### src/rtl/uart_rx_peripheral.sv
// uart_rx_peripheral: memory-mapped 16x-oversampling UART receiver.
// Deframes 8-bit characters from rx into a receive FIFO. Exposes RXDATA,
// STATUS and BAUD_DIV through the slave's peripheral read/write port.
// Optional feature macro: UART_RX_PARITY_EN (8E1 frames with even-parity
// check). Without it, frames are 8N1 and STATUS[4] reads 0.
module uart_rx_peripheral #(
  parameter int DATA_WIDTH  = 32,
  parameter int ADDR_WIDTH  = 32,
  parameter int FIFO_DEPTH  = 8,
  parameter int DEFAULT_DIV = 26
) (
  input  logic                  clk,
  input  logic                  rst,
  input  logic                  mem_write,
  input  logic [3:0]            byte_en,
  input  logic [ADDR_WIDTH-1:0] write_addr,
  input  logic [DATA_WIDTH-1:0] write_data,
  input  logic                  read_en,
  input  logic [ADDR_WIDTH-1:0] read_addr,
  output logic [DATA_WIDTH-1:0] read_data,
  output logic                  data_valid,
  input  logic                  rx,
  output logic                  irq
);

  localparam int AW = $clog2(FIFO_DEPTH);
  localparam int CW = AW + 1;
  localparam logic [CW-1:0] FULL_CNT = CW'(FIFO_DEPTH);

  localparam logic [2:0] S_IDLE   = 3'd0;
  localparam logic [2:0] S_START  = 3'd1;
  localparam logic [2:0] S_DATA   = 3'd2;
`ifdef UART_RX_PARITY_EN
  localparam logic [2:0] S_PARITY = 3'd3;
`endif
  localparam logic [2:0] S_STOP   = 3'd4;
  localparam logic [2:0] S_WAIT   = 3'd5;

  // Address bits outside [3:2] and byte lanes 2-3 carry no meaning here.
  logic unused_bits;
  assign unused_bits = ^{write_addr[ADDR_WIDTH-1:4], write_addr[1:0],
                         read_addr[ADDR_WIDTH-1:4], read_addr[1:0],
                         write_data[DATA_WIDTH-1:16], byte_en[3:2]};

  // ---------------- register write decode ----------------
  logic        baud_wr, status_clr;
  logic [15:0] baud_div, new_div;

  assign baud_wr    = mem_write && (write_addr[3:2] == 2'd2) && (|byte_en[1:0]);
  assign status_clr = mem_write && (write_addr[3:2] == 2'd1) && byte_en[0];
  assign new_div    = {byte_en[1] ? write_data[15:8] : baud_div[15:8],
                       byte_en[0] ? write_data[7:0]  : baud_div[7:0]};

  // BAUD_DIV register, byte lanes 0-1 only
  always_ff @(posedge clk or posedge rst) begin
    if (rst)          baud_div <= 16'(DEFAULT_DIV);
    else if (baud_wr) baud_div <= new_div;
  end

  // ---------------- rx synchronizer ----------------
  logic rx_meta, rx_sync;

  // Two-flop synchronizer; idle-high so reset to 1
  always_ff @(posedge clk or posedge rst) begin
    if (rst) begin
      rx_meta <= 1'b1;
      rx_sync <= 1'b1;
    end else begin
      rx_meta <= rx;
      rx_sync <= rx_meta;
    end
  end

  // ---------------- oversample tick generator ----------------
  logic [2:0]  state;
  logic [15:0] div_cnt;
  logic        tick, start_det;

  assign tick      = (div_cnt == 16'd0);
  assign start_det = (state == S_IDLE) && !rx_sync;

  // Down-counter: tick at zero, reload BAUD_DIV. Re-phased on a start edge
  // so sample points sit a fixed distance from the edge.
  always_ff @(posedge clk or posedge rst) begin
    if (rst)                   div_cnt <= 16'(DEFAULT_DIV);
    else if (baud_wr)          div_cnt <= new_div;
    else if (start_det || tick) div_cnt <= baud_div;
    else                       div_cnt <= div_cnt - 16'd1;
  end

  // ---------------- receive FSM ----------------
  logic [3:0] os_cnt;
  logic [2:0] bit_cnt;
  logic [7:0] shreg;
  logic       stop_smp, rx_push, frame_set, par_set;

  assign stop_smp  = (state == S_STOP) && tick && (os_cnt == 4'd15);
  assign frame_set = stop_smp && !rx_sync;

`ifdef UART_RX_PARITY_EN
  logic par_bad;
  assign par_set = (state == S_PARITY) && tick && (os_cnt == 4'd15) &&
                   (rx_sync != ^shreg);
  assign rx_push = stop_smp && rx_sync && !par_bad;
`else
  assign par_set = 1'b0;
  assign rx_push = stop_smp && rx_sync;
`endif

  // Frame deserializer: start validation, 8 data bits LSB first, [parity], stop
  always_ff @(posedge clk or posedge rst) begin
    if (rst) begin
      state   <= S_IDLE;
      os_cnt  <= '0;
      bit_cnt <= '0;
      shreg   <= '0;
`ifdef UART_RX_PARITY_EN
      par_bad <= 1'b0;
`endif
    end else begin
      case (state)
        S_IDLE: if (!rx_sync) begin
          state  <= S_START;
          os_cnt <= '0;
        end
        S_START: if (tick) begin
          if (os_cnt == 4'd7) begin
            state   <= rx_sync ? S_IDLE : S_DATA;
            os_cnt  <= '0;
            bit_cnt <= '0;
`ifdef UART_RX_PARITY_EN
            par_bad <= 1'b0;
`endif
          end else begin
            os_cnt <= os_cnt + 4'd1;
          end
        end
        S_DATA: if (tick) begin
          os_cnt <= os_cnt + 4'd1;
          if (os_cnt == 4'd15) begin
            shreg   <= {rx_sync, shreg[7:1]};
            bit_cnt <= bit_cnt + 3'd1;
`ifdef UART_RX_PARITY_EN
            if (bit_cnt == 3'd7) state <= S_PARITY;
`else
            if (bit_cnt == 3'd7) state <= S_STOP;
`endif
          end
        end
`ifdef UART_RX_PARITY_EN
        S_PARITY: if (tick) begin
          os_cnt <= os_cnt + 4'd1;
          if (os_cnt == 4'd15) begin
            par_bad <= (rx_sync != ^shreg);
            state   <= S_STOP;
          end
        end
`endif
        S_STOP: if (tick) begin
          os_cnt <= os_cnt + 4'd1;
          if (os_cnt == 4'd15) state <= rx_sync ? S_IDLE : S_WAIT;
        end
        // Broken stop bit: hold off until the line returns idle
        S_WAIT: if (rx_sync) state <= S_IDLE;
        default: state <= S_IDLE;
      endcase
    end
  end

  // ---------------- receive FIFO ----------------
  logic [7:0]    mem [FIFO_DEPTH];
  logic [AW-1:0] wr_ptr, rd_ptr;
  logic [CW-1:0] count;
  logic          pop, do_push, ovr_set, full, not_empty;

  assign not_empty = (count != '0);
  assign full      = (count == FULL_CNT);
  assign pop       = read_en && (read_addr[3:2] == 2'd0) && not_empty;
  // A pop in the same cycle frees the slot, so a full FIFO still accepts.
  assign do_push   = rx_push && (!full || pop);
  assign ovr_set   = rx_push && full && !pop;

  // FIFO storage
  always_ff @(posedge clk) begin
    if (do_push) mem[wr_ptr] <= shreg;
  end

  // FIFO pointers and occupancy
  always_ff @(posedge clk or posedge rst) begin
    if (rst) begin
      wr_ptr <= '0;
      rd_ptr <= '0;
      count  <= '0;
    end else begin
      if (do_push) wr_ptr <= wr_ptr + 1'b1;
      if (pop)     rd_ptr <= rd_ptr + 1'b1;
      case ({do_push, pop})
        2'b10:   count <= count + 1'b1;
        2'b01:   count <= count - 1'b1;
        default: count <= count;
      endcase
    end
  end

  // ---------------- sticky status flags ----------------
  logic overrun, frame_err, parity_err;

  // Sticky error flags; a set in the same cycle beats a W1C clear
  always_ff @(posedge clk or posedge rst) begin
    if (rst) begin
      overrun   <= 1'b0;
      frame_err <= 1'b0;
    end else begin
      overrun   <= ovr_set   | (overrun   & ~(status_clr & write_data[2]));
      frame_err <= frame_set | (frame_err & ~(status_clr & write_data[3]));
    end
  end

`ifdef UART_RX_PARITY_EN
  // Parity error flag, same set-wins W1C behaviour
  always_ff @(posedge clk or posedge rst) begin
    if (rst) parity_err <= 1'b0;
    else     parity_err <= par_set | (parity_err & ~(status_clr & write_data[4]));
  end
`else
  logic unused_par;
  assign unused_par = par_set;
  assign parity_err = 1'b0;
`endif

  assign irq = not_empty | overrun | frame_err | parity_err;

  // ---------------- read path ----------------
  logic [DATA_WIDTH-1:0] status_w, rd_mux;

  // Read mux; RXDATA reads 0 when the FIFO is empty
  always_comb begin
    status_w          = '0;
    status_w[0]       = not_empty;
    status_w[1]       = full;
    status_w[2]       = overrun;
    status_w[3]       = frame_err;
    status_w[4]       = parity_err;
    status_w[8 +: CW] = count;
    rd_mux            = '0;
    case (read_addr[3:2])
      2'd0:    if (not_empty) rd_mux[7:0] = mem[rd_ptr];
      2'd1:    rd_mux = status_w;
      2'd2:    rd_mux[15:0] = baud_div;
      default: rd_mux = '0;
    endcase
  end

  // Registered read data with one-cycle valid strobe
  always_ff @(posedge clk or posedge rst) begin
    if (rst) begin
      read_data  <= '0;
      data_valid <= 1'b0;
    end else begin
      data_valid <= read_en;
      if (read_en) read_data <= rd_mux;
    end
  end

endmodule

### config.mk
export PLATFORM = asap7
export DESIGN_NAME = uart_rx_peripheral
export DESIGN_NICKNAME = d
export VERILOG_FILES = /design/src/rtl/uart_rx_peripheral.sv
export SDC_FILE = /design/constraint.sdc
export NUM_CORES = 1
export LEC_CHECK = 0
export BUFFER_PORTS_ARGS = -buffer_cell BUFx2_ASAP7_75t_R
export CAP_MARGIN = 20
export CORE_MARGIN = 1
export CORE_UTILIZATION = 52
export CORNER = TC
export CTS_CLUSTER_SIZE = 40
export DETAILED_ROUTE_END_ITERATION = 10
export PLACE_DENSITY_LB_ADDON = 0.12
export SLEW_MARGIN = 20
export SYNTH_ARGS = -nofsm -noshare
export SYNTH_HDL_FRONTEND = slang
export SYNTH_SLANG_ARGS = --single-unit
### constraint.sdc
# times in ps, capacitances in fF
create_clock -name clk -period 420 [get_ports clk]
set_input_delay 84 -clock clk [delete_from_list [all_inputs] [get_ports clk]]
set_output_delay 84 -clock clk [all_outputs]
set_load 1 [all_outputs]
### After elaboration in Yosys (flattened, before gate mapping)

Memory sizes are Yosys's and may differ from the RTL's.
Cells that the tools add are included.

* register bits after elaboration: 81
* bits in writable memories: 64
* input port bits: 105
* output and inout bits: 34
* word-level logic and storage cells: 121
* memories: 1

Memories
* mem: depth 8, bits a word 8, read ports 1, clocked after memory_dff 0, write ports 1, RTL line 171 `logic [7:0] mem [FIFO_DEPTH];`

* add/subtract/negate cells: 7
* eq/ne operators: 24
* mux-type cells: 32
* bitwise gates (word level): 10
* reductions and logical operators: 32

Operator list (number)
* $mux 3: 14
* $mux 16: 2
* $mux 8: 3
* $pmux 8 s3: 1
* $logic_not 16->1: 1
* $mux 4: 4
* $ne 2x2->1 const B: 8
* $pmux 8 s2: 1
* $sub 16x1->16 const B: 1
* $pmux 3 s5: 1
* $logic_and 1x1->1: 14
* $pmux 4 s3: 1
* $add 3x1->3 const B: 3
* $eq 3x3->1 const B: 3
* $reduce_and 9->1: 1
* $add 4x1->4 const B: 2
* $eq 4x4->1 const B: 2
* $pmux 4 s2: 1
* $eq 2x1->1 const B: 3
* $eq 2x2->1 const B: 3
* $pmux 3 s2: 1
* $reduce_and 5->1: 1
* $and 1x1->1: 4
* $eq 4x3->1 const B: 1
* 18 further kinds: 29

### Depth between registers and ports, before layout

Gate-level depths: netlist of the first run.

* word-level depth: 7
* gate-level depth with buffers: 12
* gate-level depth less buffers: 9

### Worst setup path before layout of the first run

Ideal clock, no wire load.

* kind: register -> register
* start point: reg div_cnt[0]
* end point: reg count[2]
* library setup time: 18.9 ps
* data arrival time: 359.9 ps
* required time: 401.1 ps
* slack: 41.2 ps
* cell stages (with the launch flop): 13
* path buffers: 3
* period minus slack after synthesis: 378.8 ps
* cell sequence: DFFASRHQNx1 > AND4x1 > BUFx6f > AND4x1 > BUFx6f > BUFx4f > AO31x2 > INVx1 > FAx1 > INVx1 > NAND3x1 > OAI22x1 > XNOR2x2

* word-level cells in the longest chain between the ends: 7
* elaborated cells on any way between the ends: 9
* those cells by class: 2 x eq/ne; 1 x mux; 6 x reduce/logical

Ends and longest elaborated chain
* start, declared: RTL line 76 `logic [15:0] div_cnt;`
* start signal, assigned: RTL line 85 `if (rst) div_cnt <= 16'(DEFAULT_DIV);`
* start signal, assigned: RTL line 86 `else if (baud_wr) div_cnt <= new_div;`
* start signal, assigned: RTL line 87 `else if (start_det || tick) div_cnt <= baud_div;`
* $logic_not 16->1 *: RTL line 79 `assign tick = (div_cnt == 16'd0);`
* $logic_and 1x1->1 * (2 in a row): RTL line 97 `assign stop_smp = (state == S_STOP) && tick && (os_cnt == 4'd15);`
* $logic_and 1x1->1 *: RTL line 107 `assign rx_push = stop_smp && rx_sync;`
* $logic_and 1x1->1 *: RTL line 180 `assign do_push = rx_push && (!full || pop);`
* $eq 2x1->1 or $eq 2x2->1 (tied branches): RTL line 197 `case ({do_push, pop})`
* $pmux 4 s2 or $reduce_bool 2->1 (tied branches)
* end signal, assigned: RTL line 198 `2'b10: count <= count + 1'b1;`
* end signal, assigned: RTL line 199 `2'b01: count <= count - 1'b1;`
* end signal, assigned: RTL line 200 `default: count <= count;`
* end, declared: RTL line 173 `logic [CW-1:0] count;`

Mark *: on every way between the ends. The rest lies on a longest branch, timed or not.
A chain may end at the register's enable or synchronous reset.

### Final worst setup path of the first run

* start point: reg div_cnt[4]
* end point: mem mem[2][4]

* word-level cells in the longest chain between the ends: 7

Ends and longest elaborated chain
* $logic_not 16->1: RTL line 79
* $logic_and 1x1->1 (2 in a row): RTL line 97
* $logic_and 1x1->1: RTL line 107
* $logic_and 1x1->1: RTL line 180
* $mux 1: RTL line 185 `if (do_push) mem[wr_ptr] <= shreg;`
* $mux 1 (implied by the code): RTL line 185
* end, declared: RTL line 171

Every way passes these cells.

==> results of run 1 <==
layer usage:
layer / vias to the layer above / global-route usage (%) / share of wire [%]
M7: - / 0 / 0
M5: 0 / 2.23 / 1.9
M1: 2895 / - / -
M6: 0 / 0 / 0
M4: 45 / 1.95 / 7.1
M3: 392 / 21.5 / 54
M2: 4276 / 21.4 / 37
where the power goes:
group | internal (mW) | switching [mW] | total (mW)
combinational | 0.162 | 0.161 | 0.323
clock | 0.204 | 0.184 | 0.388
sequential | 0.431 | 0.0501 | 0.481
total | 0.797 | 0.395 | 1.19
state kept, by name (all words and copies together), names as in the netlist:
name	flops
bit_cnt	3
baud_div	16
data_valid	1
mem	64
rx_meta	1
wr_ptr	3
state	3
read_data	16
rx_sync	1
rd_ptr	3
os_cnt	4
frame_err	1
shreg	8
div_cnt	16
overrun	1
count	4
cell usage in the layout, fill, tap and decap left out, drive strengths merged, types with 7 or more instances in the layout:
| cell type | instances |
|---|---|
| AND2 | 17 |
| AND3 | 84 |
| AND4 | 30 |
| AO21 | 21 |
| AOI21 | 89 |
| BUF | 87 |
| DFFASRHQN | 81 |
| DFFHQN | 64 |
| INV | 96 |
| NAND2 | 52 |
| NOR2 | 25 |
| OA21 | 19 |
| OA211 | 42 |
| OAI21 | 12 |
| OR2 | 7 |
| OR3 | 26 |
| TIEHI | 81 |
| TIELO | 16 |
| XNOR2 | 12 |
| XOR2 | 7 |
cell type report:
class	instances	area (um^2)	share of cell area [%]
clock buffers	19	3.75	2.98
clock inverters	13	2.42	1.92
inverters	88	3.86	3.07
multi-input cells	496	53.5	42.5
flip-flops and latches	145	49.4	39.3
well taps	108	3.15	2.50
tie cells	97	4.24	3.37
repair buffers	68	5.47	4.35
worst paths after layout:
kind | endpoint | cells after the start | from
max | mem[2][4]$_DFFE_PP_ | 6 | div_cnt[4]$_DFF_PP1_
min | rx_meta$_DFF_PP1_ | 2 | rx
max reg2reg | mem[2][4]$_DFFE_PP_ | 6 | div_cnt[4]$_DFF_PP1_
min reg2reg | rx_sync$_DFF_PP1_ | 1 | rx_meta$_DFF_PP1_
max in group asynchronous | read_data[8]$_DFFE_PP0P_ | 3 | rst
min in group asynchronous | count[0]$_DFFE_PP0P_ | 2 | rst
logic make-up (layout without fill, tap and decap cells):
logic type / Yosys count / count (layout) / synth area share, %
simple gates: 260 / 260 / 21.7
other cells: 2 / 97 / 0.0779
flops: 145 / 145 / 43.9
buf+inv: 158 / 188 / 8.38
compound gates: 216 / 216 / 23.0
fa+ha+maj: 1 / 1 / 0.182
xor+xnor: 19 / 19 / 2.71
per-stage QoR:
stage / util, % / hold WS (ps)
4_1_cts: 58.9 / 14.7
6_report: 58.9 / 17.4
3_5_place_dp: 56.0 / 47.2
5_1_grt: 58.9 / 12.6
2_1_floorplan: - / 46.6
3_3_place_gp: 56.0 / 47.3
==> qor.csv, run 1 <==
stage,metric,value,unit
detailed_routing,wirelength,2.23,mm
logic_synthesis,ys_types,42,
clock_tree,post_cts.repair.setup_buffers,0,
floorplan,dieArea,279,um^2
detailed_routing,vias,7608,
detailed_routing,drt-pass1-iter-count,4,
clock_tree,cts_buffer_depth,2,
logic_synthesis,synth_commonest_cells,"89 x AOI21x1, 88 x INVx1, 84 x AND3x1",
logic_synthesis,synth_area,112,um^2
placed_design,io_buffers,44,
detailed_routing,viasPerCell,7.36,
placed_design,dpl.cell_count,1001,
floorplan,coreArea,213,um^2
grt,grt_max_degree,68,
detailed_routing,antenna_left,0,
timing,finalWorstSetupSlack,40.6,ps
layout,nNetsFinal,1019,
clock_tree,holdBufCountCts,1,
timing,final-hold-violation-count,0,
detailed_routing,wl_m4,158,um
detailed_routing,dr.first_iter.drc_count,203,
timing,finalCritPeriodShare,90.3,%
critical_path,crit_path_frequent_cell,AND4x1,
layout,drive_gt1_share,24.0,%
critical_path,critPathMaxFanout,19,
clock_tree,clkTransAtPathRegs,17,ps
timing,finalSetupViolCount,0,
logic_synthesis,syn_avg_cell_area,0.140,um^2
timing,tightest_slew,190,ps
clock_tree,cts_tree,done,
clock_tree,ctsResizeCount,0,
power_and_ir_drop,power,1.19,mW
layout,n_fill_cell,1100,
layout,finalNonFillerCells,1034,
floorplan,die_w,16.7,um
critical_path,start_kind,register,
power_and_ir_drop,ir_drop,4.12,mV
placed_design,dp.final_hpwl,1.64,mm
logic_synthesis,synth_top_cell_area_share,27.3,%
logic_synthesis,synth_seq_cells,145,
critical_path,crit_type,reg -> reg,
critical_path,cp-end-kind,register,
critical_path,slowest_stage,AND5x2,
power_and_ir_drop,p_leak,96.8,nW
power_and_ir_drop,p_per_area,9480,nW/um^2
job,drv_cap,0,
critical_path,reg2reg_slack,41,ps
layout,n_antenna_cell,0,
logic_synthesis,async_flop_share,55.9,%
timing,maxSlewHeadroom,40.5,%
clock_tree,ctsHtreeMaxLevel,4,
timing,grt_setup_unrepaired,false,
floorplan,fp.dieH,16.7,um
critical_path,cp_top_family,simple AND/OR/NAND/NOR gates,
logic_synthesis,postSynthCellCount,801,
clock_tree,cts-root-buf,BUFx4,
logic_synthesis,synthFlopType,DFFASRHQNx1,
clock_tree,cts.sinks,145,
run_status,outcome,completed,
min_path,hold_path.class,in -> reg,
logic_synthesis,synth_warnings,1,
floorplan,num_rows,54,
clock_tree,clk_latency,85,ps
detailed_routing,m3WireLength,1.21,mm
grt,grt_pass1_vias,6968,
logic_synthesis,yosys-top-cells-area,"DFFASRHQNx1 27%, DFFHQNx1 17%, AOI21x1 9.2%",
critical_path,critPathMaxStageDelay,82,ps
detailed_routing,wl_m2,817,um
timing,skew,6.36,ps
placed_design,place_ws,41.8,ps
layout,fin_area,126,um^2
critical_path,critPathBufInv,1,
logic_synthesis,yosysMostFrequentCell,AOI21x1,
critical_path,crit_chain,AND4x1 > AND4x1 > AND5x2 > BUFx3 > AND4x1 > AOI21x1,
critical_path,arrival,454,ps
detailed_routing,drc_errors,0,
placed_design,placed_area,120,um^2
detailed_routing,wl_per_cell,2.16,um
floorplan,io_pins,139,
floorplan,start_util,52.7,%
layout,area_growth,11.9,%
critical_path,critPathRequiredTime,494,ps
timing,fmax,2640,MHz
grt,grt_pass1_wl,3.53,mm
clock_tree,numCtsBuffers,17,
grt,grt_usage,9.73,%
timing,fin_crit,379,ps
grt,grt_overflow,0,
logic_synthesis,yosysTopAreaCell,DFFASRHQNx1,
timing,finalMaxSlewViolations,0,
logic_synthesis,synth-seq-area-share,43.9,%
placed_design,place_congestion,0.579,
timing,setup-tns-final,0,ps
Note: power is estimated with default switching activity, not from simulation.
==> run 2, diff against run 1 <==
- ABC_CLOCK_PERIOD_IN_PS: default -> 350
- CORE_UTILIZATION: 52 -> 53
- clock period: 420 -> 350 ps (I/O delays scaled with it)
==> qor.csv, run 2 (same netlist as run 1, synthesis figures left out) <==
stage,metric,value,unit,change
layout,multi_input_area,53.6,um^2,+0.25%
clock_tree,cts_buffer_depth,2,,unchanged
layout,drive_gt1_share,26.9,%,+2.9 points
placed_design,io_buffers,44,,unchanged
power_and_ir_drop,ir_drop,4.17,mV,+1.2%
grt,grt_pass1_wl,3.61,mm,+2.3%
grt,grt_max_degree,32,,-53%
clock_tree,clk_latency,88,ps,+2 ps
floorplan,start_util,54.1,%,+1.4 points
layout,nNetsFinal,1050,,+3.0%
grt,grt_overflow,0,,unchanged
min_path,min_path_cells,2,,unchanged
detailed_routing,dr.first_iter.drc_count,218,,+7.4%
layout,largest_reg_flops,64,,unchanged
layout,regMostFlops,mem,,
detailed_routing,wirelength,2.26,mm,+1.3%
detailed_routing,drt-pass1-iter-count,4,,unchanged
timing,finalCritPeriodShare,97.0,%,
floorplan,dieArea,274,um^2,-1.7%
timing,whs,8.75,ps,-8.62 ps
floorplan,fp.dieH,16.6,um,-0.84%
critical_path,start_kind,register,,
clock_tree,cts_tree,done,,
placed_design,placed_area,122,um^2,+1.7%
timing,maxSlewHeadroom,53.5,%,+13 points
layout,final_cell_mix,"89 x AOI21x1, 86 x INVx1, 84 x AND3x1",,
power_and_ir_drop,comb_power_share,29.0,%,+1.9 points
layout,area_growth,14.1,%,
clock_tree,ctsHtreeMaxLevel,4,,unchanged
critical_path,reg2reg_slack,11,ps,-30 ps
placed_design,dp.final_hpwl,1.66,mm,+1.1%
floorplan,num_rows,53,,-1.9%
detailed_routing,wl_per_cell,2.13,um,-1.4%
power_and_ir_drop,seqPwrFrac,37.3,%,-3.1 points
layout,fin_area,128,um^2,+2.0%
clock_tree,cts-root-buf,BUFx4,,
min_path,hold_path.class,in -> reg,,
critical_path,critPathMaxStageDelay,68,ps,-14 ps
power_and_ir_drop,power,1.53,mW,+28%
layout,n_fill_cell,1057,,-3.9%
placed_design,dpl.cell_count,1021,,+2.0%
placed_design,place_ws,1.69,ps,-40.1 ps
job,drv_cap,0,,unchanged
placed_design,place_congestion,0.564,,-2.5%
power_and_ir_drop,p_int,1.07,mW,+34%
floorplan,die_w,16.6,um,-0.84%
detailed_routing,viasPerCell,7.50,,+1.9%
power_and_ir_drop,power_switching,0.459,mW,+16%
critical_path,crit_type,reg -> out,,
timing,fmax,2950,MHz,
timing,finalSetupViolCount,0,,unchanged
critical_path,cp-end-kind,output pin,,
run_status,outcome,completed,,
layout,finalNonFillerCells,1063,,+2.8%
layout,layout_commonest_cell,AOI21x1,,
clock_tree,clkTransAtPathRegs,17,ps,about the same
power_and_ir_drop,swShare,30.0,%,-3.1 points
power_and_ir_drop,p_clk_share,33.7,%,+1.2 points
timing,skew,10.0,ps,+3.68 ps
detailed_routing,antenna_left,0,,unchanged
timing,setup-tns-final,0,ps,unchanged
detailed_routing,drc_errors,0,,unchanged
clock_tree,numCtsBuffers,17,,unchanged
layout,fin_util,61.7,%,+2.8 points
power_and_ir_drop,p_leak,103,nW,+6.1%
power_and_ir_drop,p_per_area,11900,nW/um^2,+26%
detailed_routing,vias,7972,,+4.8%
timing,final-hold-violation-count,0,,unchanged
critical_path,crit_chain,AND4x1 > BUFx3 > AND3x1 > INVx1 > BUFx2,,
critical_path,critPathMaxFanout,4,,-15
timing,tightest_slew,149,ps,-41.5 ps
timing,finalMaxSlewViolations,0,,unchanged
floorplan,coreArea,208,um^2,-2.6%
grt,grt_pass1_vias,7166,,+2.8%
critical_path,arrival,269,ps,-184 ps
critical_path,critPathRequiredTime,280,ps,-214 ps
layout,regArea,49.4,um^2,unchanged
layout,n_antenna_cell,0,,unchanged
timing,fin_crit,339,ps,
clock_tree,cts.sinks,145,,unchanged
critical_path,r2r_cells,9,,+3
floorplan,io_pins,139,,unchanged
critical_path,slowest_stage,DFFASRHQNx1,,
grt,grt_usage,10.1,%,+0.34 points
timing,finalWorstSetupSlack,10.6,ps,-30.0 ps
[run 2: power groups by stage]
stage | clock network [mW] | logic, mW | registers [mW]
2_1_floorplan | 0 | 0.335 | 0.581
3_3_place_gp | 0 | 0.411 | 0.585
3_5_place_dp | 0 | 0.415 | 0.585
4_1_cts | 0.518 | 0.417 | 0.574
5_1_grt | 0.533 | 0.463 | 0.573
6_report | 0.515 | 0.443 | 0.570
[run 2: path summary, 6_finish.rpt]
| path | endpoint | from |
|---|---|---|
| worst max-delay path | irq | count[1]$_DFFE_PP0P_ |
| worst min register to register | rx_sync$_DFF_PP1_ | rx_meta$_DFF_PP1_ |
| worst max register to register | count[2]$_DFFE_PP0P_ | div_cnt[2]$_DFF_PP0_ |
| min in group asynchronous | os_cnt[1]$_DFFE_PP0P_ | rst |
| max in group asynchronous | read_data[7]$_DFFE_PP0P_ | rst |
| worst min-delay path | baud_div[15]$_DFFE_PP0P_ | write_data[15] |
[run 2: layout make-up]
cell class / instances / area share [%]
Multi-Input combinational cell: 496 / 41.8
Sequential cell: 145 / 38.5
Timing Repair Buffer: 99 / 6.46
Clock buffer: 27 / 4.17
Tie cell: 97 / 3.31
Inverter: 88 / 3.02
Tap cell: 106 / 2.41
Clock inverter: 5 / 0.318
[run 2: critical path, delay by kind of cell (launching register included)]
kind / cells / cell delay (ps)
flip-flops: 1 / 68
AND/OR/NAND/NOR: 2 / 65
buffers and inverters: 3 / 54
[run 2: routing by layer]
layer  track usage, %  wire length [um]  vias to the layer above
M4               2.48               199                       59
M7                  0                 0                        -
M6                  0                 0                        0
M2               25.4               901                     4497
M5               2.33                53                        0
M3               19.2              1110                      459
M1                  -                 -                     2957
[run 2: what timing repair did]
item,4_1_cts,5_1_grt
setup buffers,0,8
hold endpoints to repair,1,1
endpoints found under the setup margin,0,19
gates resized for setup,0,3
hold buffers,1,1
==> run 3, diff against run 2 <==
- ABC_AREA: default -> 1
==> qor.csv, run 3 <==
stage,metric,value,unit,change
timing,final-hold-violation-count,0,,unchanged
critical_path,r2r_cells,9,,unchanged
floorplan,die_w,16.5,um,about the same
logic_synthesis,yosysTopAreaCell,DFFASRHQNx1,,
power_and_ir_drop,power,1.56,mW,+1.8%
layout,finalNonFillerCells,1066,,+0.28%
detailed_routing,wl_per_cell,2.03,um,-4.4%
timing,setup-tns-final,0,ps,unchanged
logic_synthesis,postSynthCellCount,818,,+2.1%
placed_design,place_ws,18.9,ps,+17.2 ps
timing,finalWorstSetupSlack,13.0,ps,+2.50 ps
detailed_routing,wl_m4,163,um,-18%
layout,area_growth,12.5,%,
timing,grt_setup_unrepaired,false,,
critical_path,cp-end-kind,register,,
placed_design,dpl.cell_count,1027,,+0.59%
timing,finalMaxSlewViolations,0,,unchanged
logic_synthesis,yosysMostFrequentCell,AO21x1,,
placed_design,place_congestion,0.570,,+1.0%
run_status,outcome,completed,,
critical_path,critPathRequiredTime,423,ps,+143 ps
detailed_routing,m3WireLength,1.12,mm,+1.2%
layout,largest_reg_flops,64,,unchanged
floorplan,fp.dieH,16.5,um,about the same
detailed_routing,wl_m2,853,um,-5.3%
timing,tightest_slew,156,ps,+6.79 ps
clock_tree,ctsHtreeMaxLevel,4,,unchanged
layout,nNetsFinal,1053,,+0.29%
layout,n_antenna_cell,0,,unchanged
logic_synthesis,synth_warnings,1,,unchanged
detailed_routing,dr.first_iter.drc_count,215,,-1.4%
clock_tree,numCtsBuffers,17,,unchanged
logic_synthesis,synth_commonest_cells,"171 x AO21x1, 89 x INVx1, 81 x DFFASRHQNx1",,
logic_synthesis,syn_avg_cell_area,0.137,um^2,-2.2%
detailed_routing,antenna_left,0,,unchanged
logic_synthesis,ys_types,40,,-4.8%
floorplan,io_pins,139,,unchanged
detailed_routing,wirelength,2.17,mm,-4.1%
detailed_routing,drc_errors,0,,unchanged
timing,finalSetupViolCount,0,,unchanged
floorplan,dieArea,274,um^2,-0.13%
logic_synthesis,synth_seq_cells,145,,unchanged
floorplan,start_util,54.2,%,+0.12 points
grt,grt_pass1_wl,3.48,mm,-3.6%
logic_synthesis,synthFlopType,DFFASRHQNx1,,
floorplan,num_rows,53,,unchanged
timing,skew,5.89,ps,-4.16 ps
clock_tree,cts-root-buf,BUFx4,,
critical_path,crit_type,reg -> reg,,
grt,grt_pass1_vias,6953,,-3.0%
job,drv_cap,0,,unchanged
logic_synthesis,synth_area,112,um^2,-0.16%
logic_synthesis,async_flop_share,55.9,%,unchanged
critical_path,start_kind,register,,
power_and_ir_drop,ir_drop,4.96,mV,+19%
logic_synthesis,synth_top_cell_area_share,27.4,%,+0.043 points
grt,grt_max_degree,37,,+16%
layout,drive_gt1_share,23.5,%,-3.3 points
timing,fmax,2970,MHz,+0.74%
placed_design,placed_area,120,um^2,-1.6%
clock_tree,cts_buffer_depth,2,,unchanged
power_and_ir_drop,p_leak,99.5,nW,-3.1%
timing,maxSlewHeadroom,51.4,%,-2.1 points
clock_tree,cts.sinks,145,,unchanged
timing,finalCritPeriodShare,96.3,%,-0.71 points
logic_synthesis,yosys-top-cells-area,"DFFASRHQNx1 27%, DFFHQNx1 17%, AO21x1 13%",,
detailed_routing,drt-pass1-iter-count,4,,unchanged
timing,fin_crit,337,ps,-2.50 ps
detailed_routing,viasPerCell,7.07,,-5.7%
placed_design,io_buffers,44,,unchanged
layout,final_cell_mix,"171 x AO21x1, 88 x INVx1, 81 x DFFASRHQNx1, 81 x TIEHIx1, 79 x OAI21x1",,
min_path,hold_path.class,in -> async,,
layout,fin_area,126,um^2,-1.6%
detailed_routing,vias,7540,,-5.4%
clock_tree,clk_latency,85,ps,-3 ps
power_and_ir_drop,p_per_area,12300,nW/um^2,+3.4%
critical_path,critPathMaxFanout,14,,+10
critical_path,arrival,410,ps,+141 ps
clock_tree,clkTransAtPathRegs,17,ps,about the same
clock_tree,cts_tree,done,,
layout,regMostFlops,mem,,
floorplan,coreArea,207,um^2,-0.37%
layout,layout_commonest_cell,AO21x1,,
grt,grt_usage,9.56,%,-0.50 points
grt,grt_overflow,0,,unchanged
logic_synthesis,synth-seq-area-share,44.0,%,+0.069 points
placed_design,dp.final_hpwl,1.59,mm,-3.9%
run 3: changes by cell type after synthesis, moves of 28 or more:
cell,delta
AO21x1,+150
OA211x2,-37
OAI21x1,+67
AOI21x1,-83
NOR2x1,+30
AND4x1,-28
AND3x1,-67
run 3: layer usage:
layer,part of all wire (%),global-route usage [%]
M4,7.5,2.22
M5,1.4,1.91
M2,39,22.2
M7,0,0
M3,52,20.1
M6,0,0
run 3: critical path, cell delays in order (launching register included):
cell	delay [ps]
DFFASRHQNx1	70
NAND2x1	27
NOR2x2	24
NAND2x2	27
NOR3x2	24
NAND2x2	21
NOR2x2	24
AND2x6	38
NAND2x2	37
OAI21x1	18
run 3: per-stage QoR:
step	hold slack (ps)	util [%]
6_report	9.56	61.0
3_5_place_dp	48.9	57.8
2_1_floorplan	46.6	-
3_3_place_gp	47.9	57.8
5_1_grt	7.11	61.0
4_1_cts	1.10	60.6
run 3: layout make-up:
class	instances	area, um^2
Multi-Input combinational cell	525	54.0
Fill cell	1081	80.8
Timing Repair Buffer	69	5.48
Tie cell	97	4.24
Tap cell	106	3.09
Clock inverter	11	1.79
Clock buffer	21	4.11
Sequential cell	145	49.4
Inverter	92	4.14
run 3: cells by family (layout without fill, tap and decap cells):
kind of cell    Yosys count  count (layout)  share of synthesized area [%]
flops                   145             145                           44.0
xor+xnor                 13              13                           1.86
simple gates            180             182                           15.9
fa+ha+maj                 1               1                          0.182
other cells               2              97                         0.0780
compound gates          329             329                           29.9
buf+inv                 148             193                           8.07
run 3: report_power, final:
part           switching [mW]  internal, mW  total, mW
Clock                   0.215         0.261      0.476
Sequential             0.0585         0.519      0.578
Combinational           0.243         0.258      0.501
run 3: path summary, 6_finish.rpt:
check | startpoint | endpoint | slack (ps)
setup / recovery | div_cnt[5]$_DFF_PP0_ | mem[7][1]$_DFFE_PP_ | 13
hold / removal | rst | count[0]$_DFFE_PP0P_ | 10
setup reg to reg | div_cnt[5]$_DFF_PP0_ | mem[7][1]$_DFFE_PP_ | 13
hold reg to reg | rx_meta$_DFF_PP1_ | rx_sync$_DFF_PP1_ | 49
max in group asynchronous | rst | rx_meta$_DFF_PP1_ | 233
min in group clk | write_data[2] | overrun$_DFF_PP0_ | 19
run 3: what timing repair did:
item / 4_1_cts / 5_1_grt
endpoints found under the setup margin: 0 / 44
gates resized for setup: 0 / 2
hold buffers: 1 / 1
setup buffers: 0 / 3
endpoints found under the hold margin: 1 / 1
